The PDK used here is ASAP7 with modified .lib files: the timing, capacitance and power values were changed, while the .lef, .gds and wire RC files are unchanged. All results below are for the modified .lib, and differ from what the original PDK gives.

--- src/rtl/hazard_ctrl_unit.sv ---
// -----------------------------------------------------------------------------
// hazard_ctrl_unit
//
// Hazard and stall controller for the 5-stage pipelined MIPS core. It sits
// beside the ID stage and replaces the old purely combinational load-use
// detector. It handles three kinds of event:
//   - load-use hazards: inserts LOAD_USE_STALLS bubbles into ID/EX while PC
//     and IF/ID hold;
//   - taken branches/jumps resolved in EX: flush IF/ID for FLUSH_SLOTS cycles;
//   - data-memory busy: freeze the whole pipe. Stall and flush progress is
//     paused, so a busy period stretches a stall instead of consuming it.
//
// Parameters
//   REG_ADDR_W      width of register specifiers
//   LOAD_USE_STALLS bubbles per load-use hazard (1..7)
//   FLUSH_SLOTS     cycles if_id_flush stays high after a taken branch (1..3)
//   ZERO_REG_EXCL   1: a load targeting register 0 never causes a stall
//
// Ports
//   clk, rst_n      clock (rising edge), synchronous active-low reset
//   id_ex_rt        destination register of the instruction in EX
//   id_ex_memread   instruction in EX is a load
//   if_id_rs/rt     source registers of the instruction in ID
//   if_id_uses_rs/rt  instruction in ID really reads rs / rt
//   branch_taken    branch/jump resolved taken in EX
//   dmem_busy       data memory not ready; whole pipe must hold
//   pcwrite         PC update enable
//   if_id_write     IF/ID register enable
//   hu_sel          1 = ID/EX control fields zeroed (bubble)
//   if_id_flush     clear IF/ID to NOP
//   pipe_hold       freeze ID/EX, EX/MEM and MEM/WB
//   stall_cycles    (HAZARD_CTRL_PERF_EN only) bubble cycles, saturating
//   flush_cycles    (HAZARD_CTRL_PERF_EN only) flush cycles, saturating
//
// Optional feature macro: HAZARD_CTRL_PERF_EN adds the two performance
// counters. Without it the ports and counters do not exist.
// -----------------------------------------------------------------------------
module hazard_ctrl_unit #(
    parameter int REG_ADDR_W      = 5,
    parameter int LOAD_USE_STALLS = 1,
    parameter int FLUSH_SLOTS     = 1,
    parameter int ZERO_REG_EXCL   = 1
) (
    input  logic                  clk,
    input  logic                  rst_n,
    input  logic [REG_ADDR_W-1:0] id_ex_rt,
    input  logic                  id_ex_memread,
    input  logic [REG_ADDR_W-1:0] if_id_rs,
    input  logic [REG_ADDR_W-1:0] if_id_rt,
    input  logic                  if_id_uses_rs,
    input  logic                  if_id_uses_rt,
    input  logic                  branch_taken,
    input  logic                  dmem_busy,
`ifdef HAZARD_CTRL_PERF_EN
    output logic [31:0]           stall_cycles,
    output logic [31:0]           flush_cycles,
`endif
    output logic                  pcwrite,
    output logic                  if_id_write,
    output logic                  hu_sel,
    output logic                  if_id_flush,
    output logic                  pipe_hold
);

    // -------------------------------------------------------------------------
    // Parameter range checks: out-of-range values stop elaboration.
    // -------------------------------------------------------------------------
    generate
        if (REG_ADDR_W < 1) begin : g_bad_addr_w
            $error("hazard_ctrl_unit: REG_ADDR_W must be at least 1");
        end
        if (LOAD_USE_STALLS < 1 || LOAD_USE_STALLS > 7) begin : g_bad_lus
            $error("hazard_ctrl_unit: LOAD_USE_STALLS must be in 1..7");
        end
        if (FLUSH_SLOTS < 1 || FLUSH_SLOTS > 3) begin : g_bad_fs
            $error("hazard_ctrl_unit: FLUSH_SLOTS must be in 1..3");
        end
        if (ZERO_REG_EXCL < 0 || ZERO_REG_EXCL > 1) begin : g_bad_zx
            $error("hazard_ctrl_unit: ZERO_REG_EXCL must be 0 or 1");
        end
    endgenerate

    // -------------------------------------------------------------------------
    // State encoding
    // -------------------------------------------------------------------------
    localparam logic [1:0] ST_RUN      = 2'd0;
    localparam logic [1:0] ST_LU_STALL = 2'd1;
    localparam logic [1:0] ST_FLUSH    = 2'd2;

    // Counter reload values. The cycle that detects the event is the first
    // stall/flush cycle, so the counter holds the number still to come.
    localparam logic [2:0] LU_RELOAD    = 3'(LOAD_USE_STALLS - 1);
    localparam logic [2:0] FLUSH_RELOAD = 3'(FLUSH_SLOTS - 1);
    localparam bit         LU_MULTI     = (LOAD_USE_STALLS > 1);
    localparam bit         FLUSH_MULTI  = (FLUSH_SLOTS > 1);
    localparam bit         EXCL_R0      = (ZERO_REG_EXCL != 0);

    logic [1:0] state_q, state_d;
    logic [2:0] cnt_q,   cnt_d;

    // -------------------------------------------------------------------------
    // Load-use detect. Operand usage qualifies each compare so that
    // instructions without an rs/rt read do not stall falsely.
    // -------------------------------------------------------------------------
    logic rt_is_zero;
    logic rs_match;
    logic rt_match;
    logic lu_hit;

    always_comb begin
        rt_is_zero = (id_ex_rt == '0);
        rs_match   = if_id_uses_rs && (id_ex_rt == if_id_rs);
        rt_match   = if_id_uses_rt && (id_ex_rt == if_id_rt);
        lu_hit     = id_ex_memread && !(EXCL_R0 && rt_is_zero)
                     && (rs_match || rt_match);
    end

    // -------------------------------------------------------------------------
    // Next-state and output logic.
    // Priority: reset, dmem_busy, branch_taken, then load-use handling.
    // -------------------------------------------------------------------------
    always_comb begin
        state_d     = state_q;
        cnt_d       = cnt_q;
        pcwrite     = 1'b1;
        if_id_write = 1'b1;
        hu_sel      = 1'b0;
        if_id_flush = 1'b0;
        pipe_hold   = 1'b0;

        if (!rst_n) begin
            // Front end held and squashed while in reset; back end runs.
            pcwrite     = 1'b0;
            if_id_write = 1'b0;
            hu_sel      = 1'b1;
            if_id_flush = 1'b1;
            state_d     = ST_RUN;
            cnt_d       = 3'd0;
        end else if (dmem_busy) begin
            // Full freeze. State and counter hold so the stall or flush
            // resumes exactly where it left off once memory is ready.
            pcwrite     = 1'b0;
            if_id_write = 1'b0;
            pipe_hold   = 1'b1;
        end else if (branch_taken) begin
            // A taken branch wins in every state: squash the wrong-path
            // instruction in ID. Any coincident load-use hit belongs to that
            // squashed instruction and is dropped, and an ongoing stall is
            // abandoned. In FLUSH this reloads the flush window.
            if_id_flush = 1'b1;
            hu_sel      = 1'b1;
            if (FLUSH_MULTI) begin
                state_d = ST_FLUSH;
                cnt_d   = FLUSH_RELOAD;
            end else begin
                state_d = ST_RUN;
                cnt_d   = 3'd0;
            end
        end else begin
            case (state_q)
                ST_RUN: begin
                    if (lu_hit) begin
                        pcwrite     = 1'b0;
                        if_id_write = 1'b0;
                        hu_sel      = 1'b1;
                        if (LU_MULTI) begin
                            state_d = ST_LU_STALL;
                            cnt_d   = LU_RELOAD;
                        end
                    end
                end

                ST_LU_STALL: begin
                    // EX holds a bubble now, so lu_hit is not re-evaluated.
                    pcwrite     = 1'b0;
                    if_id_write = 1'b0;
                    hu_sel      = 1'b1;
                    if (cnt_q <= 3'd1) begin
                        state_d = ST_RUN;
                        cnt_d   = 3'd0;
                    end else begin
                        cnt_d = cnt_q - 3'd1;
                    end
                end

                ST_FLUSH: begin
                    if_id_flush = 1'b1;
                    hu_sel      = 1'b1;
                    if (cnt_q <= 3'd1) begin
                        state_d = ST_RUN;
                        cnt_d   = 3'd0;
                    end else begin
                        cnt_d = cnt_q - 3'd1;
                    end
                end

                default: begin
                    // Unreachable encoding: recover to RUN.
                    state_d = ST_RUN;
                    cnt_d   = 3'd0;
                end
            endcase
        end
    end

    always_ff @(posedge clk) begin
        if (!rst_n) begin
            state_q <= ST_RUN;
            cnt_q   <= 3'd0;
        end else begin
            state_q <= state_d;
            cnt_q   <= cnt_d;
        end
    end

`ifdef HAZARD_CTRL_PERF_EN
    // -------------------------------------------------------------------------
    // Performance counters. A bubble cycle is one where ID/EX is zeroed but
    // not because of a flush; freeze cycles have hu_sel=0 and if_id_flush=0,
    // so both counters naturally hold while dmem_busy is high.
    // -------------------------------------------------------------------------
    logic [31:0] stall_cnt_q, stall_cnt_d;
    logic [31:0] flush_cnt_q, flush_cnt_d;

    always_comb begin
        stall_cnt_d = stall_cnt_q;
        flush_cnt_d = flush_cnt_q;
        if (hu_sel && !if_id_flush && !pipe_hold && (stall_cnt_q != 32'hFFFF_FFFF)) begin
            stall_cnt_d = stall_cnt_q + 32'd1;
        end
        if (if_id_flush && (flush_cnt_q != 32'hFFFF_FFFF)) begin
            flush_cnt_d = flush_cnt_q + 32'd1;
        end
    end

    always_ff @(posedge clk) begin
        if (!rst_n) begin
            stall_cnt_q <= 32'd0;
            flush_cnt_q <= 32'd0;
        end else begin
            stall_cnt_q <= stall_cnt_d;
            flush_cnt_q <= flush_cnt_d;
        end
    end

    assign stall_cycles = stall_cnt_q;
    assign flush_cycles = flush_cnt_q;
`endif

endmodule

--- config.mk ---
export PLATFORM = asap7
export DESIGN_NAME = hazard_ctrl_unit
export DESIGN_NICKNAME = d
export VERILOG_FILES = /design/src/rtl/hazard_ctrl_unit.sv
export SDC_FILE = /design/constraint.sdc
export NUM_CORES = 1
export LEC_CHECK = 0
export BC_NLDM_LIB_FILES = /design/modified/asap7sc7p5t_AO_RVT_FF_nldm_211120.lib /design/modified/asap7sc7p5t_INVBUF_RVT_FF_nldm_220122.lib /design/modified/asap7sc7p5t_OA_RVT_FF_nldm_211120.lib /design/modified/asap7sc7p5t_SIMPLE_RVT_FF_nldm_211120.lib /design/modified/asap7sc7p5t_SEQ_RVT_FF_nldm_220123.lib
export BUFFER_PORTS_ARGS = -buffer_cell BUFx2_ASAP7_75t_R
export CORE_AREA = 1.5 1.5 5.6 5.8
export CORNER = BC
export DETAILED_ROUTE_END_ITERATION = 6
export DIE_AREA = 0 0 7.1 7.3
export SYNTH_ARGS = -nofsm -noshare
export SYNTH_HDL_FRONTEND = slang
export SYNTH_SLANG_ARGS = --single-unit
--- constraint.sdc ---
# times in ps, capacitances in fF
create_clock -name clk -period 190 [get_ports clk]
set_clock_uncertainty 10 [all_clocks]
set_input_delay 38 -clock clk [delete_from_list [all_inputs] [get_ports clk]]
set_output_delay 38 -clock clk [all_outputs]
set_load 2 [all_outputs]
--- asap7_excerpts/config.mk ---
# Some lines of asap7/config.mk
# The design's config.mk overrides what is set with ?=.
export DONT_USE_CELLS          = *x1p*_ASAP7* *xp*_ASAP7*
export DONT_USE_CELLS          += SDF* ICG*
export IO_PLACER_H             ?= M4
export IO_PLACER_V             ?= M5
export MIN_ROUTING_LAYER       ?= M2
export MIN_CLK_ROUTING_LAYER   ?= M4
export MAX_ROUTING_LAYER       ?= M7
--- asap7_excerpts/tech.lef ---
# Some lines of asap7/lef/asap7_tech_1x_201209.lef
LAYER M2
  TYPE ROUTING ;
  DIRECTION HORIZONTAL ;
  WIDTH 0.018 ;
  PITCH 0.045 0.036 ;
END M2
LAYER M3
  TYPE ROUTING ;
  DIRECTION VERTICAL ;
  PITCH 0.036 ;
  WIDTH 0.018 ;
END M3
LAYER M4
  TYPE ROUTING ;
  DIRECTION HORIZONTAL ;
  PITCH 0.048 ;
  WIDTH 0.024 ;
END M4
LAYER M5
  TYPE ROUTING ;
  DIRECTION VERTICAL ;
  PITCH 0.048 ;
  WIDTH 0.024 ;
END M5
LAYER M6
  TYPE ROUTING ;
  DIRECTION HORIZONTAL ;
  PITCH 0.064 ;
  WIDTH 0.032 ;
END M6
LAYER M7
  TYPE ROUTING ;
  DIRECTION VERTICAL ;
  PITCH 0.064 ;
  WIDTH 0.032 ;
  TYPE ROUTING ;
  DIRECTION VERTICAL ;
END M7
# Some lines of asap7/lef/asap7sc7p5t_28_R_1x_220121a.lef
SITE asap7sc7p5t
  CLASS CORE ;
  SIZE 0.054 BY 0.270 ;
END asap7sc7p5t
--- asap7_excerpts/setRC.tcl ---
# Some lines of asap7/setRC.tcl
# Resistance in kohm and capacitance in fF, per um of wire. Final timing uses extracted values instead.
set_layer_rc -layer M2 -resistance 4.62311E-02 -capacitance 1.84542E-01
set_layer_rc -layer M3 -resistance 3.63251E-02 -capacitance 1.53955E-01
set_layer_rc -layer M4 -resistance 2.03083E-02 -capacitance 1.89434E-01
set_layer_rc -layer M5 -resistance 1.93005E-02 -capacitance 1.71593E-01
set_layer_rc -layer M6 -resistance 1.18619E-02 -capacitance 1.76146E-01
set_layer_rc -layer M7 -resistance 1.25311E-02 -capacitance 1.47030E-01
set_wire_rc -signal -resistance 3.23151E-02 -capacitance 1.73323E-01
set_wire_rc -clock -resistance 5.13971E-02 -capacitance 1.44549E-01
--- asap7_excerpts/modified/cells.lib ---
/* Modified .lib (not the original ASAP7 values) */
/* Excerpt of the modified library that the flow read. It holds, for a selection of cell families,
   the type with the most instances after synthesis (run 1). Some cells of the worst setup path
   after layout (run 1) are included. Some of that path's arcs have their delay table, with only the
   index points near the path's slews and loads. Of an arc's conditions, only those that set its
   delay on the path are kept. Further tables are examples, with their first few index points only.
   All files have the units and conditions of the first. Everything else is left out. */
/* /design/modified/asap7sc7p5t_AO_RVT_FF_nldm_211120.lib (modified) */
library (asap7sc7p5t_AO_RVT_FF_nldm_211120) {
  delay_model : table_lookup;
  capacitive_load_unit (1,ff);
  leakage_power_unit : "1pW";
  time_unit : "1ps";
  voltage_unit : "1V";
  nom_voltage : 0.77;
  lu_table_template (delay_template_7x7_x1) {
    variable_1 : input_net_transition;
    variable_2 : total_output_net_capacitance;
  }
  power_lut_template (power_template_7x7_x1) {
    variable_1 : input_transition_time;
    variable_2 : total_output_net_capacitance;
  }
  cell (AO22x2_ASAP7_75t_R) {
    area : 0.1458;
    pin (Y) {
      direction : output;
      function : "(A1 * A2) + (B1 * B2)";
      timing () {
        related_pin : "A1";
        timing_sense : positive_unate;
        timing_type : combinational;
        when : "(A2 * !B1 * !B2)";
        cell_rise (delay_template_7x7_x1) {
          index_1 ("10, 20, 40");
          index_2 ("1.44, 2.88");
          values ( \
            "20.4768, 23.4427", \
            "22.6792, 25.6425", \
            "26.1331, 29.147" \
          );
        }
      }
    }
    pin (A1) {
      direction : input;
      capacitance : 0.704426;
    }
    pin (A2) {
      direction : input;
      capacitance : 0.765605;
    }
    pin (B1) {
      direction : input;
      capacitance : 0.749539;
    }
    pin (B2) {
      direction : input;
      capacitance : 0.797982;
    }
  }
  cell (AOI211x1_ASAP7_75t_R) {
    area : 0.17496;
    leakage_power () {
      value : 35.0793;
    }
    pin (Y) {
      direction : output;
      function : "(!A1 * !B * !C) + (!A2 * !B * !C)";
      timing () {
        related_pin : "A1";
        timing_sense : negative_unate;
        timing_type : combinational;
        cell_fall (delay_template_7x7_x1) {
          index_1 ("5, 10, 20");
          index_2 ("1.44, 2.88");
          values ( \
            "16.4657, 23.2857", \
            "17.5659, 24.418", \
            "19.8293, 26.6568" \
          );
        }
      }
      internal_power () {
        related_pin : "C";
        when : "(!A1 * !A2 * !B)";
        rise_power (power_template_7x7_x1) {
          index_1 ("5, 10, 20");
          index_2 ("0.72, 1.44");
          values ( \
            "0.212685, 0.216394", \
            "0.207941, 0.21046", \
            "0.206989, 0.208103" \
          );
        }
      }
    }
    pin (A1) {
      direction : input;
      capacitance : 1.1264;
    }
    pin (A2) {
      direction : input;
      capacitance : 1.22631;
    }
    pin (B) {
      direction : input;
      capacitance : 1.19934;
    }
    pin (C) {
      direction : input;
      capacitance : 1.30341;
    }
  }
}
/* /design/modified/asap7sc7p5t_INVBUF_RVT_FF_nldm_220122.lib (modified) */
library (asap7sc7p5t_INVBUF_RVT_FF_nldm_211120) {
  lu_table_template (delay_template_7x7_x1) {
    variable_1 : input_net_transition;
    variable_2 : total_output_net_capacitance;
  }
  cell (BUFx2_ASAP7_75t_R) {
    area : 0.0729;
    leakage_power () {
      value : 84.3692;
    }
    pin (Y) {
      direction : output;
      function : "A";
    }
    pin (A) {
      direction : input;
      capacitance : 0.744384;
    }
  }
  cell (BUFx3_ASAP7_75t_R) {
    area : 0.08748;
    pin (Y) {
      direction : output;
      function : "A";
      timing () {
        related_pin : "A";
        timing_sense : positive_unate;
        timing_type : combinational;
        cell_fall (delay_template_7x7_x1) {
          index_1 ("20, 40");
          index_2 ("1.44, 2.88, 5.76");
          values ( \
            "16.8735, 18.4813, 21.196", \
            "21.4569, 23.1935, 26.0286" \
          );
        }
      }
    }
    pin (A) {
      direction : input;
      capacitance : 0.894632;
    }
  }
  cell (BUFx4f_ASAP7_75t_R) {
    area : 0.11664;
    pin (Y) {
      direction : output;
      function : "A";
      timing () {
        related_pin : "A";
        timing_sense : positive_unate;
        timing_type : combinational;
        cell_rise (delay_template_7x7_x1) {
          index_1 ("5, 10");
          index_2 ("2.88, 5.76");
          values ( \
            "12.3425, 14.6753", \
            "13.8758, 16.171" \
          );
        }
      }
    }
    pin (A) {
      direction : input;
      capacitance : 1.40604;
    }
  }
  cell (INVx1_ASAP7_75t_R) {
    area : 0.04374;
    leakage_power () {
      value : 26.4191;
    }
    pin (Y) {
      direction : output;
      function : "!A";
      timing () {
        related_pin : "A";
        timing_sense : negative_unate;
        timing_type : combinational;
        cell_rise (delay_template_7x7_x1) {
          index_1 ("5, 10, 20");
          index_2 ("0.72, 1.44, 2.88");
          values ( \
            "5.09658, 7.03448, 10.8292", \
            "6.54694, 8.68469, 12.4623", \
            "8.59948, 11.4391, 15.9136" \
          );
        }
      }
    }
    pin (A) {
      direction : input;
      capacitance : 0.642693;
    }
  }
}
/* /design/modified/asap7sc7p5t_SIMPLE_RVT_FF_nldm_211120.lib (modified) */
library (asap7sc7p5t_SIMPLE_RVT_FF_nldm_250407) {
  lu_table_template (delay_template_7x7) {
    variable_1 : input_net_transition;
    variable_2 : total_output_net_capacitance;
  }
  power_lut_template (power_template_7x7) {
    variable_1 : input_transition_time;
    variable_2 : total_output_net_capacitance;
  }
  cell (AND2x2_ASAP7_75t_R) {
    area : 0.08748;
    cell_leakage_power : 57.5754;
    leakage_power () {
      value : 57.5754;
    }
    pin (Y) {
      direction : output;
      function : "(A * B)";
      internal_power () {
        related_pin : "B";
        rise_power (power_template_7x7) {
          index_1 ("5, 10, 20");
          index_2 ("1.44, 2.88, 5.76");
          values ( \
            "0.415781, 0.429666, 0.44303", \
            "0.409494, 0.421631, 0.436347", \
            "0.401582, 0.409089, 0.424852" \
          );
        }
      }
    }
    pin (A) {
      direction : input;
      capacitance : 0.712564;
    }
    pin (B) {
      direction : input;
      capacitance : 0.727034;
    }
  }
  cell (AND4x1_ASAP7_75t_R) {
    area : 0.10206;
    pin (Y) {
      direction : output;
      function : "(A * B * C * D)";
      timing () {
        related_pin : "D";
        timing_sense : positive_unate;
        timing_type : combinational;
        cell_rise (delay_template_7x7) {
          index_1 ("10, 20");
          index_2 ("0.72, 1.44");
          values ( \
            "22.359, 25.2722", \
            "23.4095, 26.3223" \
          );
        }
      }
    }
    pin (A) {
      direction : input;
      capacitance : 0.828563;
    }
    pin (B) {
      direction : input;
      capacitance : 0.773462;
    }
    pin (C) {
      direction : input;
      capacitance : 0.77126;
    }
    pin (D) {
      direction : input;
      capacitance : 0.793871;
    }
  }
  cell (OR5x1_ASAP7_75t_R) {
    area : 0.11664;
    cell_leakage_power : 62.3169;
    leakage_power () {
      value : 62.3169;
    }
    pin (Y) {
      direction : output;
      function : "(A) + (B) + (C) + (D) + (E)";
      timing () {
        related_pin : "A";
        timing_sense : positive_unate;
        timing_type : combinational;
        cell_rise (delay_template_7x7) {
          index_1 ("5, 10");
          index_2 ("0.72, 1.44, 2.88");
          values ( \
            "14.8973, 17.5589, 22.389", \
            "16.785, 19.4463, 24.288" \
          );
        }
      }
    }
    pin (A) {
      direction : input;
      capacitance : 0.55032;
    }
    pin (B) {
      direction : input;
      capacitance : 0.506804;
    }
    pin (C) {
      direction : input;
      capacitance : 0.50486;
    }
    pin (D) {
      direction : input;
      capacitance : 0.505254;
    }
    pin (E) {
      direction : input;
      capacitance : 0.5448;
    }
  }
  cell (XNOR2x1_ASAP7_75t_R) {
    area : 0.17496;
    cell_leakage_power : 134.194;
    leakage_power () {
      value : 134.194;
    }
    pin (Y) {
      direction : output;
      function : "(A * B) + (!A * !B)";
      timing () {
        related_pin : "A";
        timing_sense : positive_unate;
        timing_type : combinational;
        when : "B";
        cell_rise (delay_template_7x7) {
          index_1 ("5, 10, 20");
          index_2 ("0.72, 1.44");
          values ( \
            "12.5485, 13.8186", \
            "13.7767, 15.0384", \
            "16.1135, 17.3782" \
          );
        }
      }
      internal_power () {
        related_pin : "B";
        rise_power (power_template_7x7) {
          index_1 ("5, 10, 20");
          index_2 ("0.72, 1.44, 2.88");
          values ( \
            "0.697655, 0.70062, 0.7036", \
            "0.688991, 0.693121, 0.696999", \
            "0.686591, 0.688823, 0.691023" \
          );
        }
      }
    }
    pin (A) {
      direction : input;
      capacitance : 1.81572;
    }
    pin (B) {
      direction : input;
      capacitance : 1.83518;
    }
  }
}
(results with the modified .lib)
# After elaboration in Yosys (flattened, before gate mapping)
# Index checks and enable logic that the tools add are counted.
# totals
register_bits	5
# op_classes
n_addsub	1
n_lt_le_gt_ge	1
n_eq_ne	6
mux	22
bitwise	1
reduce_logical	11
# ops
op	count
1-bit 2-to-1 mux	14
5-bit == test	2
3-bit 2-to-1 mux	2
3-bit case mux with 2 select lines	1
5-bit logical NOT	1
1-bit logical AND	4
2-bit 2-to-1 mux	2
1-bit case mux with 2 select lines	2
2-bit case mux with 2 select lines	1
3-bit by 1-bit less-or-equal comparator with 1-bit output (second input constant)	1
3-bit by 1-bit != test with 1-bit output (second input constant)	1
3-bit AND reduction	1
3-bit by 1-bit subtractor with 3-bit output (second input constant)	1
2-bit by 1-bit == test with 1-bit output (second input constant)	1
2-bit == test (second input constant)	1
2-bit logical NOT	1
2-bit != test (second input constant)	1
2-bit AND reduction	1
2-bit OR reduction	1
1-bit logical NOT	1
1-bit logical OR	1
1-bit inverter	1

# Logic depth before layout (Yosys ltp)
# Gate-level depths: netlist (run 1).
# depth
word_depth	9
mapped_depth	5
mapped_depth_nobuf	4

# Least setup slack after synthesis (run 1)
# Ideal clock, no wire load.
# synth_timing
kind	input to output
from	in id_ex_rt[1]
to	out pcwrite
arrival_ps	144.5
path_slack_ps	-2.5
cell_stages	5
cell_sequence	XNOR2x2 AND4x1 AO22x2 AOI211x1 BUFx2
# synth_via
elab_chain_len	9
elab_cells_between_ends	14
cone_classes	eq/ne (2); mux (5); reduce/logical (7)
# synth_rtl
element	line	text
from (decl)	46	input logic [REG_ADDR_W-1:0] id_ex_rt,
5-bit == test (tied with other cells)	112	rs_match = if_id_uses_rs && (id_ex_rt == if_id_rs);
1-bit logical AND (tied with other cells)	112	
1-bit logical OR / 1-bit logical AND (equally long branches)	115, 114	
1-bit logical AND *	115	&& (rs_match || rt_match);
1-bit 2-to-1 mux *	-	
1-bit case mux with 2 select lines *	-	
1-bit 2-to-1 mux * (3 in series)	-	
to (decl)	58	output logic pcwrite,
# Every way passes the cells marked *; elsewhere a longest branch is shown, timed or not.

# Worst setup path in the final report (run 1)
# layout_timing
from	in id_ex_rt[0]
to	out if_id_write
# layout_via
elab_chain_len	9
elab_cells_between_ends	14
cone_classes	eq/ne (2); mux (5); reduce/logical (7)
# layout_rtl
element	line	text
5-bit == test (tied with other cells)	112	
1-bit logical AND (tied with other cells)	112	
1-bit logical OR / 1-bit logical AND (equally long branches)	115, 114	
1-bit logical AND *	115	
1-bit 2-to-1 mux *	162	if (lu_hit) begin
1-bit case mux with 2 select lines *	160	case (state_q)
1-bit 2-to-1 mux *	145	end else if (branch_taken) begin
1-bit 2-to-1 mux *	139	end else if (dmem_busy) begin
1-bit 2-to-1 mux *	131	if (!rst_n) begin
to (decl)	59	output logic if_id_write,
# Marked as above.

# The excerpt's cells in the synthesized netlist (run 1)
# synth_cells_by_type
cell	count	area_um2
XNOR2x1	5	0.875
AND2x2	3	0.262
INVx1	3	0.131
AND4x1	2	0.204
AOI211x1	1	0.175
AO22x2	1	0.146
OR5x1	1	0.117
BUFx2	1	0.073
types not in the excerpt (4)	9	1.166
all cells	26	3.149

# Slew, load and delay along the final worst setup path (run 1)
# With extracted wires. A load is pins plus wire; the timer also models wire resistance, so a delay can differ from the table's value at that load.
# layout_launch
kind	input to output
port_arrival_ps	38.0
# layout_path_arcs
cell	arc	edge_in_out	input_wire_delay_ps	input_transition_ps	fanout	load_fF	arc_delay_ps	t_out_ps
BUFx4f	A -> Y	rise -> rise	0.1	0.3	3	4.23	11.9	50.0
XNOR2x1	A -> Y	rise -> rise	0.2	9.7	1	0.88	14.0	64.2
AND4x1	D -> Y	rise -> rise	0.0	10.3	1	0.77	22.6	86.8
AO22x2	A1 -> Y	rise -> rise	0.1	10.6	2	2.03	21.7	108.7
AOI211x1	A1 -> Y	rise -> fall	0.2	12.6	2	1.88	20.2	129.1
BUFx3	A -> Y	fall -> fall	0.1	30.7	1	2.23	20.1	149.3
# layout_path_end
arrival_ps	149.7
required_time_ps	142.0
path_slack_ps	-7.7

(results with the modified .lib)
==> impl_metrics.toml, run 1 <==
[pwr]
ir_drop_mv = 0.981
swShare_pct = 35.6
power.switching_w = 0.0000145
share_comb_of_total_power_pct = 100.0
clockPowerShare_pct = 0
power_leakage_nw = 3.86
power_density_mw_per_mm2 = 6240
sequential_share_of_power_pct = 0
cell_internal_pwr_w = 0.0000262

[timing]
setup-violations-final = 3
fin_crit_sh_pct = 104
timing.final.crit_period_ps = 198
worst_hold_slack_after_final_layout_ps = 105
timing_hold_violations_final = 0
relSlewSlack_pct = 90.4
drv_slew = 0
clock.fmax_ghz = 5.06
worstMarginPinSlew_ps = 30.7
final_critical_path_setup_slack_ps = -7.66
grt_setup_unrepaired = "true"

[logic_synthesis]
synthesis.yosys.warnings = 1
synth_comb_area_leader = "XOR/XNOR gates"
post_synth_instance_area_sq_um = 3.15
synth_fa_ha_area_share_pct = 0
synth_top_cells_by_area = "XNOR2x1_ASAP7_75t_R 28%, XNOR2x2_ASAP7_75t_R 25%, AND2x2_ASAP7_75t_R 8.3%, AND4x1_ASAP7_75t_R 6.5%, AND3x1_ASAP7_75t_R 5.6%"
synth-xor-area-share_pct = 53.2
netlist.top_cell.by_area = "XNOR2x1_ASAP7_75t_R"
proportion_of_netlist_area_held_by_the_largest_area_contributor_pct = 27.8
synth.distinct_cells = 12
synth_area_per_cell_sq_um = 0.121
yosysSeqAreaShare_pct = 0
synth_commonest_cells = "5 x XNOR2x1_ASAP7_75t_R, 5 x XNOR2x2_ASAP7_75t_R, 3 x AND2x2_ASAP7_75t_R, 3 x INVx1_ASAP7_75t_R"
yosys.area_share.simple_pct = 24.1
postSynthNetCount = 48
syn-instance-count = 26
synth_compound_gate_area_share_pct = 16.2

[global_route]
grt_pass1_wl_um = 148
grt_max_degree = 4
grt_remaining_overflow = 0
groute.usage.overall_pct = 2.16
grt_pass1_vias = 331

[finish]
antenna_cells = 0
layout-area-overhead-vs-synth_pct = 107
final_area_sq_um = 6.52
final_nets = 75
ratio_of_cells_with_drive_above_1_in_the_final_layout_pct = 70.6
area.sequential_sq_um = 0
clock_buffer_count = 0
sequential_cell_total = 0
layout.core_utilization_pct = 39.7

[detailed_routing]
length_of_the_first_detailed_routing_pass_in_iterations = 1
drt.antenna.violating_nets = 0
post_drt_wl_per_cell_um = 1.17
remaining_drc_errors = 0
initialDrtViolationCount = 0
finalWirelength_um = 95
routed-via-count = 315
vias_per_cell = 3.89

[die]
fp.dieArea_sq_um = 51.8
ios = 27
floorplan.core_area_sq_um = 16.4
chipHeight_um = 7.30
std_cell_rows = 15
starting_density_of_the_core_pct = 19.2
fp.dieW_um = 7.10

[clocking]
cts.repair_timing.setup_buffer_count = 0
cts_hold_repair.buffers = 0

[placement]
gp_congestion = 0.471
place.detailed.hpwl_um = 92.9
port-buffer-count = 26
placed_area_sq_um = 5.85

[critical_path]
worst-endpoint-arrival_ps = 150
cp-start-kind = "input port"
critical_path_peak_fanout = 3
critical_path_start_end_classification = "in2out"
worst_ep_required_time_ps = 142
endpoint_kind = "primary output"

[job]
timing.max_cap.violations = 0

[status]
failed_checks = "negative setup slack"
outcome = "complete, but fails checks"

[min_path]
min_delay_path_class = "in2out"
==> final timing paths <==
check | cells past startpoint | start | endpoint
setup / recovery | 6 | id_ex_rt[0] | if_id_write
hold / removal | 3 | rst_n | pipe_hold
==> timing repair <==
action | CTS | global route
pin swaps | 7 | 4
resized for setup | 20 | 2
setup endpoints to repair | 3 | 3
==> critical path, cell delays in order <==
cell and delay, ps:
BUFx4f_ASAP7_75t_R 12, XNOR2x1_ASAP7_75t_R 14, AND4x1_ASAP7_75t_R 23, AO22x2_ASAP7_75t_R 22, AOI211x1_ASAP7_75t_R 20, BUFx3_ASAP7_75t_R 20
==> routing by layer <==
metal / vias up / global-route usage (%) / wire, um
M1: 132 / - / -
M2: 149 / 4.76 / 35
M3: 26 / 3.47 / 35
M4: 8 / 1.46 / 15
M5: 0 / 1.02 / 8
M6: 0 / 0 / 0
M7: - / 0 / 0
==> power groups by stage <==
stage          combinational, W  sequential, W  clock, W
2_1_floorplan         0.0000181              0         0
3_3_place_gp          0.0000353              0         0
3_5_place_dp          0.0000354              0         0
4_1_cts               0.0000399              0         0
5_1_grt               0.0000424              0         0
6_report              0.0000407              0         0
==> cell families after synthesis <==
| kind of cell | after synthesis |
|---|---|
| buf+inv | 4 |
| compound gates | 4 |
| xor+xnor | 10 |
| simple gates | 8 |
==> layout by cell type (no fill, tap or decap), drive strengths merged <==
cell / Yosys / layout
AOI211: 1 / 1
AND4: 2 / 2
AND2: 3 / 3
XNOR2: 10 / 10
AO22: 1 / 1
INV: 3 / 3
AO21: 2 / 2
AND3: 2 / 2
OR5: 1 / 1
BUF: 1 / 26
==> per-stage QoR <==
stage                     cells  TNS [ps]  setup WS, ps  total power (W)
after floorplan              26     -2.43         -2.43        0.0000181
final                        81     -16.5         -7.66        0.0000407
after global routing         81     -27.2         -12.2        0.0000424
after detailed placement     81     -38.3         -14.3        0.0000354
after global placement       81     -35.3         -13.1        0.0000353
after CTS                    81     -19.4         -8.44        0.0000399
==> layout make-up <==
type | count | area [sq um]
fillers | 88 | 9.89
multi-input cells | 22 | 2.95
repair buffers | 26 | 2.57
well taps | 30 | 0.875
inverters | 3 | 0.131
Note: power is estimated with default switching activity, not from simulation.
==> run 2, diff against run 1 <==
--- a/config.mk
+++ b/config.mk
@@ -5,6 +5,7 @@
 export SDC_FILE = /design/constraint.sdc
 export NUM_CORES = 1
 export LEC_CHECK = 0
+export ABC_AREA = 1
 export BC_NLDM_LIB_FILES = /design/modified/asap7sc7p5t_AO_RVT_FF_nldm_211120.lib /design/modified/asap7sc7p5t_INVBUF_RVT_FF_nldm_220122.lib /design/modified/asap7sc7p5t_OA_RVT_FF_nldm_211120.lib /design/modified/asap7sc7p5t_SIMPLE_RVT_FF_nldm_211120.lib /design/modified/asap7sc7p5t_SEQ_RVT_FF_nldm_220123.lib
 export BUFFER_PORTS_ARGS = -buffer_cell BUFx2_ASAP7_75t_R
 export CORE_AREA = 1.5 1.5 5.6 5.8
(results with the modified .lib)
==> run 2 against run 1 <==
The run still ends with negative setup slack unresolved. Combinational power increased by 34%. Flip-flop and latch count unchanged. Power increased by 34%. Utilization up 10 points. First-iteration DRC count increased by 4. Worst hold slack improved by 3.0 ps. Sequential share of layout area did not move. Critical path depth up 1. Synthesized cell count up 46%. Critical path type unchanged.
==> impl_metrics.toml, run 2 <==
[status]
outcome = "complete, but fails checks"
failed_checks = "negative setup slack"

[pwr]
swShare_pct = 42.9
ir_drop_mv = 1.14
clockPowerShare_pct = 0
share_comb_of_total_power_pct = 100.0
power_density_mw_per_mm2 = 6640
power.switching_w = 0.0000233
sequential_share_of_power_pct = 0
post-layout-total-power_w = 0.0000544
power_leakage_nw = 4.98
cell_internal_pwr_w = 0.0000311

[detailed_routing]
finalWirelength_um = 101
length_of_the_first_detailed_routing_pass_in_iterations = 2
remaining_drc_errors = 0
vias_per_cell = 3.81
initialDrtViolationCount = 4
post_drt_wl_per_cell_um = 1.09
drt.antenna.violating_nets = 0
routed-via-count = 354

[placement]
gp_congestion = 0.488
place.detailed.hpwl_um = 101
port-buffer-count = 26
dp_cells = 93
placed_area_sq_um = 7.09

[critical_path]
worst-endpoint-arrival_ps = 147
critical_path_start_end_classification = "in2out"
critical_path_peak_fanout = 3
worst_ep_required_time_ps = 142
endpoint_kind = "primary output"
timing.critical_path.to = "if_id_write"
startpoint = "id_ex_rt[2]"
cp-start-kind = "input port"

[die]
starting_density_of_the_core_pct = 26.8
fp.dieArea_sq_um = 51.8
ios = 27
fp.dieW_um = 7.10
chipHeight_um = 7.30
std_cell_rows = 15
floorplan.core_area_sq_um = 16.4

[timing]
drv_slew = 0
timing_hold_violations_final = 0
timing.final.crit_period_ps = 195
worst_hold_slack_after_final_layout_ps = 108
setup-violations-final = 3
final_critical_path_setup_slack_ps = -4.73
clock.fmax_ghz = 5.14
grt_setup_unrepaired = "true"
worstMarginPinSlew_ps = 23.1
relSlewSlack_pct = 92.8
fin_crit_sh_pct = 102

[finish]
layout-area-overhead-vs-synth_pct = 86.7
mostFrequentLayoutCell = "BUFx2_ASAP7_75t_R"
ratio_of_cells_with_drive_above_1_in_the_final_layout_pct = 63.5
final.fill_count = 98
final_nets = 87
sequential_cell_total = 0
final_area_sq_um = 8.19
layout_common_cells = "12 x BUFx2_ASAP7_75t_R, 7 x XNOR2x1_ASAP7_75t_R, 7 x BUFx3_ASAP7_75t_R"
area.sequential_sq_um = 0
antenna_cells = 0
fin_cells = 93
clock_buffer_count = 0

[logic_synthesis]
synth.distinct_cells = 19
postSynthNetCount = 60
post_synth_instance_area_sq_um = 4.39
synth_commonest_cells = "7 x XNOR2x1_ASAP7_75t_R, 5 x AND2x2_ASAP7_75t_R, 5 x INVx1_ASAP7_75t_R"
syn-instance-count = 38
yosysSeqAreaShare_pct = 0
synth_top_cells_by_area = "XNOR2x1_ASAP7_75t_R 28%, AND2x2_ASAP7_75t_R 10%, AOI21x1_ASAP7_75t_R 8.0%, XNOR2x2_ASAP7_75t_R 7.3%, INVx1_ASAP7_75t_R 5.0%"
most_common_cell_in_the_netlist = "XNOR2x1_ASAP7_75t_R"
netlist.top_cell.by_area = "XNOR2x1_ASAP7_75t_R"
synthesis.yosys.warnings = 1
proportion_of_netlist_area_held_by_the_largest_area_contributor_pct = 27.9
synth_area_per_cell_sq_um = 0.116

[global_route]
groute.usage.overall_pct = 2.60
grt_pass1_vias = 416
grt_remaining_overflow = 0
grt_max_degree = 4
grt_pass1_wl_um = 177

[job]
timing.max_cap.violations = 0

[min_path]
min_delay_path_class = "in2out"

[clocking]
cts_hold_repair.buffers = 0
==> run 2: changes by cell type after synthesis, moves of 2 or more <==
cell,delta
AOI21x1_ASAP7_75t_R,+3
XNOR2x2_ASAP7_75t_R,-3
AND2x2_ASAP7_75t_R,+2
AND4x1_ASAP7_75t_R,-2
INVx1_ASAP7_75t_R,+2
INVx2_ASAP7_75t_R,+2
NOR2x1_ASAP7_75t_R,+2
XNOR2x1_ASAP7_75t_R,+2
==> run 2: final cells by class <==
cell class	instances	area, sq um	area share, %
Multi-Input combinational cell	30	4.17	50.9
Timing Repair Buffer	26	2.80	34.2
Tap cell	30	0.875	10.7
Inverter	7	0.350	4.27
==> run 2: worst min-delay path by stage <==
stage,startpoint,to,depth (start not counted)
3_5_place_dp,dmem_busy,pipe_hold,3
3_3_place_gp,dmem_busy,pipe_hold,3
5_1_grt,dmem_busy,pipe_hold,3
6_report,dmem_busy,pipe_hold,3
2_1_floorplan,rst_n,pipe_hold,1
4_1_cts,dmem_busy,pipe_hold,3
==> run 2: power groups by stage <==
stage / combinational [W] / sequential, W / clock (W)
5_1_grt: 0.0000566 / 0 / 0
4_1_cts: 0.0000549 / 0 / 0
3_5_place_dp: 0.0000447 / 0 / 0
2_1_floorplan: 0.0000256 / 0 / 0
3_3_place_gp: 0.0000445 / 0 / 0
6_report: 0.0000544 / 0 / 0
==> run 2: routing by layer <==
layer / vias to the layer above / share of wire [%] / GRT usage [%] / wire length (um)
M1: 153 / - / - / -
M7: - / 0 / 0 / 0
M2: 167 / 36 / 4.83 / 36
M3: 26 / 36 / 4.67 / 36
M6: 0 / 0 / 0 / 0
M5: 0 / 11 / 1.36 / 11
M4: 8 / 16 / 2.03 / 16
==> run 2: worst max-delay path, cell delays in order <==
cell	delay [ps]
BUFx12f_ASAP7_75t_R	10
XNOR2x2_ASAP7_75t_R	22
AND2x4_ASAP7_75t_R	16
NAND3x2_ASAP7_75t_R	16
AOI21x1_ASAP7_75t_R	11
AOI21x1_ASAP7_75t_R	15
BUFx3_ASAP7_75t_R	17
==> run 2: stage by stage <==
stage	util (%)	setup slack (ps)	TNS, ps
after detailed placement	43.2	-15.5	-43.6
after floorplan	-	3.39	0
after global placement	43.2	-13.7	-38.8
after CTS	49.9	-6.12	-15.9
final	50.0	-4.73	-12.6
after global routing	50.0	-9.84	-28.9
==> run 2: cell families after synthesis <==
logic type / count (synthesis) / share of synthesized area [%]
AND/OR/NAND/NOR: 14 / 36.5
XOR/XNOR: 10 / 39.2
buffers and inverters: 8 / 9.30
AO/OA/AOI/OAI: 6 / 15.0
==> run 2: repair_timing <==
item / in CTS / in global routing
setup buffers: 0 / 0
pin swaps: 12 / 5
endpoints found under the setup margin: 3 / 3
endpoints found under the hold margin: 0 / 0
gates resized for setup: 31 / 1
==> run 3, diff against run 2 <==
--- a/config.mk
+++ b/config.mk
@@ -12,6 +12,7 @@
 export CORNER = BC
 export DETAILED_ROUTE_END_ITERATION = 6
 export DIE_AREA = 0 0 7.1 7.3
+export PLACE_DENSITY = 0.64
 export SYNTH_ARGS = -nofsm -noshare
 export SYNTH_HDL_FRONTEND = slang
 export SYNTH_SLANG_ARGS = --single-unit
(results with the modified .lib)
==> run 3 against run 2 <==
The flow still finishes with violations (negative setup slack). Combinational power about the same. First-iteration DRC count shrank 100%. Worst hold slack about the same. Setup slack gained 0.53 ps. Count of clock-buffer cells in the layout stayed put.
==> impl_metrics.toml, run 3 (synthesis results as in run 2) <==
[timing]
relSlewSlack_pct = 92.6
grt_setup_unrepaired = "true"
worstMarginPinSlew_ps = 23.5
setup-violations-final = 3
final_critical_path_setup_slack_ps = -4.20
timing.final.crit_period_ps = 194
timing_hold_violations_final = 0
fin_crit_sh_pct = 102
drv_slew = 0
clock.fmax_ghz = 5.15

[placement]
gp_congestion = 0.493
place.detailed.hpwl_um = 99.3
port-buffer-count = 26
dp_cells = 93
placed_area_sq_um = 7.09

[critical_path]
critical_path_peak_fanout = 3
cp-start-kind = "input port"
worst-endpoint-arrival_ps = 146
endpoint_kind = "primary output"
critical_path_start_end_classification = "in2out"
worst_ep_required_time_ps = 142

[finish]
sequential_cell_total = 0
fin_cells = 93
ratio_of_cells_with_drive_above_1_in_the_final_layout_pct = 63.5
mostFrequentLayoutCell = "BUFx2_ASAP7_75t_R"
final.fill_count = 102
area.sequential_sq_um = 0
layout_common_cells = "11 x BUFx2_ASAP7_75t_R, 7 x XNOR2x1_ASAP7_75t_R, 7 x BUFx3_ASAP7_75t_R"
clock_buffer_count = 0
final_area_sq_um = 8.24
layout-area-overhead-vs-synth_pct = 87.7
antenna_cells = 0
final_nets = 87

[detailed_routing]
finalWirelength_um = 97
length_of_the_first_detailed_routing_pass_in_iterations = 1
routed-via-count = 349
wirelength_m2_um = 34
vias_per_cell = 3.75
drt.antenna.violating_nets = 0
initialDrtViolationCount = 0
post_drt_wl_per_cell_um = 1.04
remaining_drc_errors = 0
detailroute.wirelength.m3_um = 35
m4_wirelength_um = 18
highest-signal-layer = "M5"

[pwr]
cell_internal_pwr_w = 0.0000314
clockPowerShare_pct = 0
sequential_share_of_power_pct = 0
power_leakage_nw = 5.03
share_comb_of_total_power_pct = 100.0
power_density_mw_per_mm2 = 6630
ir_drop_mv = 0.973
power.switching_w = 0.0000232
swShare_pct = 42.5

[global_route]
grt_pass1_vias = 403
grt_remaining_overflow = 0
groute.usage.overall_pct = 2.31
grt_max_degree = 4
grt_pass1_wl_um = 157

[job]
timing.max_cap.violations = 0

[die]
fp.dieW_um = 7.10
starting_density_of_the_core_pct = 26.8
std_cell_rows = 15
fp.dieArea_sq_um = 51.8
floorplan.core_area_sq_um = 16.4
chipHeight_um = 7.30
ios = 27

[clocking]
cts.repair_timing.setup_buffer_count = 0

[status]
failed_checks = "negative setup slack"
outcome = "complete, but fails checks"

[min_path]
min_delay_path_class = "in2out"
-- run 3: worst paths after layout --
kind	depth (start not counted)	slack, ps	to	start
worst min-delay path	3	108	pipe_hold	dmem_busy
worst max-delay path	7	-4	if_id_write	id_ex_rt[1]
-- run 3: layer usage --
metal,global-route usage [%],vias up
M7,0,-
M6,0,0
M5,1.36,0
M4,1.87,8
M3,4.16,26
M2,4.06,161
M1,-,154
-- run 3: stage by stage --
step	setup slack, ps	hold slack [ps]	TNS (ps)	util, %	total power, W
floorplan	3.39	80.7	0	-	0.0000256
global placement	-14.6	108	-40.4	43.2	0.0000445
detailed placement	-15.6	108	-42.6	43.2	0.0000446
CTS	-6.19	108	-15.6	50.0	0.0000550
global route	-9.17	109	-25.4	50.2	0.0000565
finish	-4.20	108	-11.9	50.2	0.0000546
-- run 3: critical path, stage by stage --
cell and delay [ps]:
BUFx12f_ASAP7_75t_R 10, XNOR2x2_ASAP7_75t_R 22, AND2x4_ASAP7_75t_R 16, NAND3x2_ASAP7_75t_R 16, AOI21x1_ASAP7_75t_R 11, AOI21x1_ASAP7_75t_R 15, BUFx3_ASAP7_75t_R 17
-- run 3: power by group through the flow --
| stage | registers [W] | clock network, W | logic, W |
|---|---|---|---|
| floorplan | 0 | 0 | 0.0000256 |
| global placement | 0 | 0 | 0.0000445 |
| detailed placement | 0 | 0 | 0.0000446 |
| CTS | 0 | 0 | 0.0000550 |
| global route | 0 | 0 | 0.0000565 |
| finish | 0 | 0 | 0.0000546 |
-- run 3: cell type report --
cell class | instances | area, sq um | area share (%)
timing repair buffer | 26 | 2.84 | 34.5
inverter | 7 | 0.350 | 4.25
multi-input combinational | 30 | 4.17 | 50.6
tap | 30 | 0.875 | 10.6
-- run 3: timing repair --
item,4_1_cts,5_1_grt
endpoints found under the setup margin,3,3
endpoints found under the hold margin,0,0
hold buffers,0,0
resized for setup,32,2
pin swaps,11,7
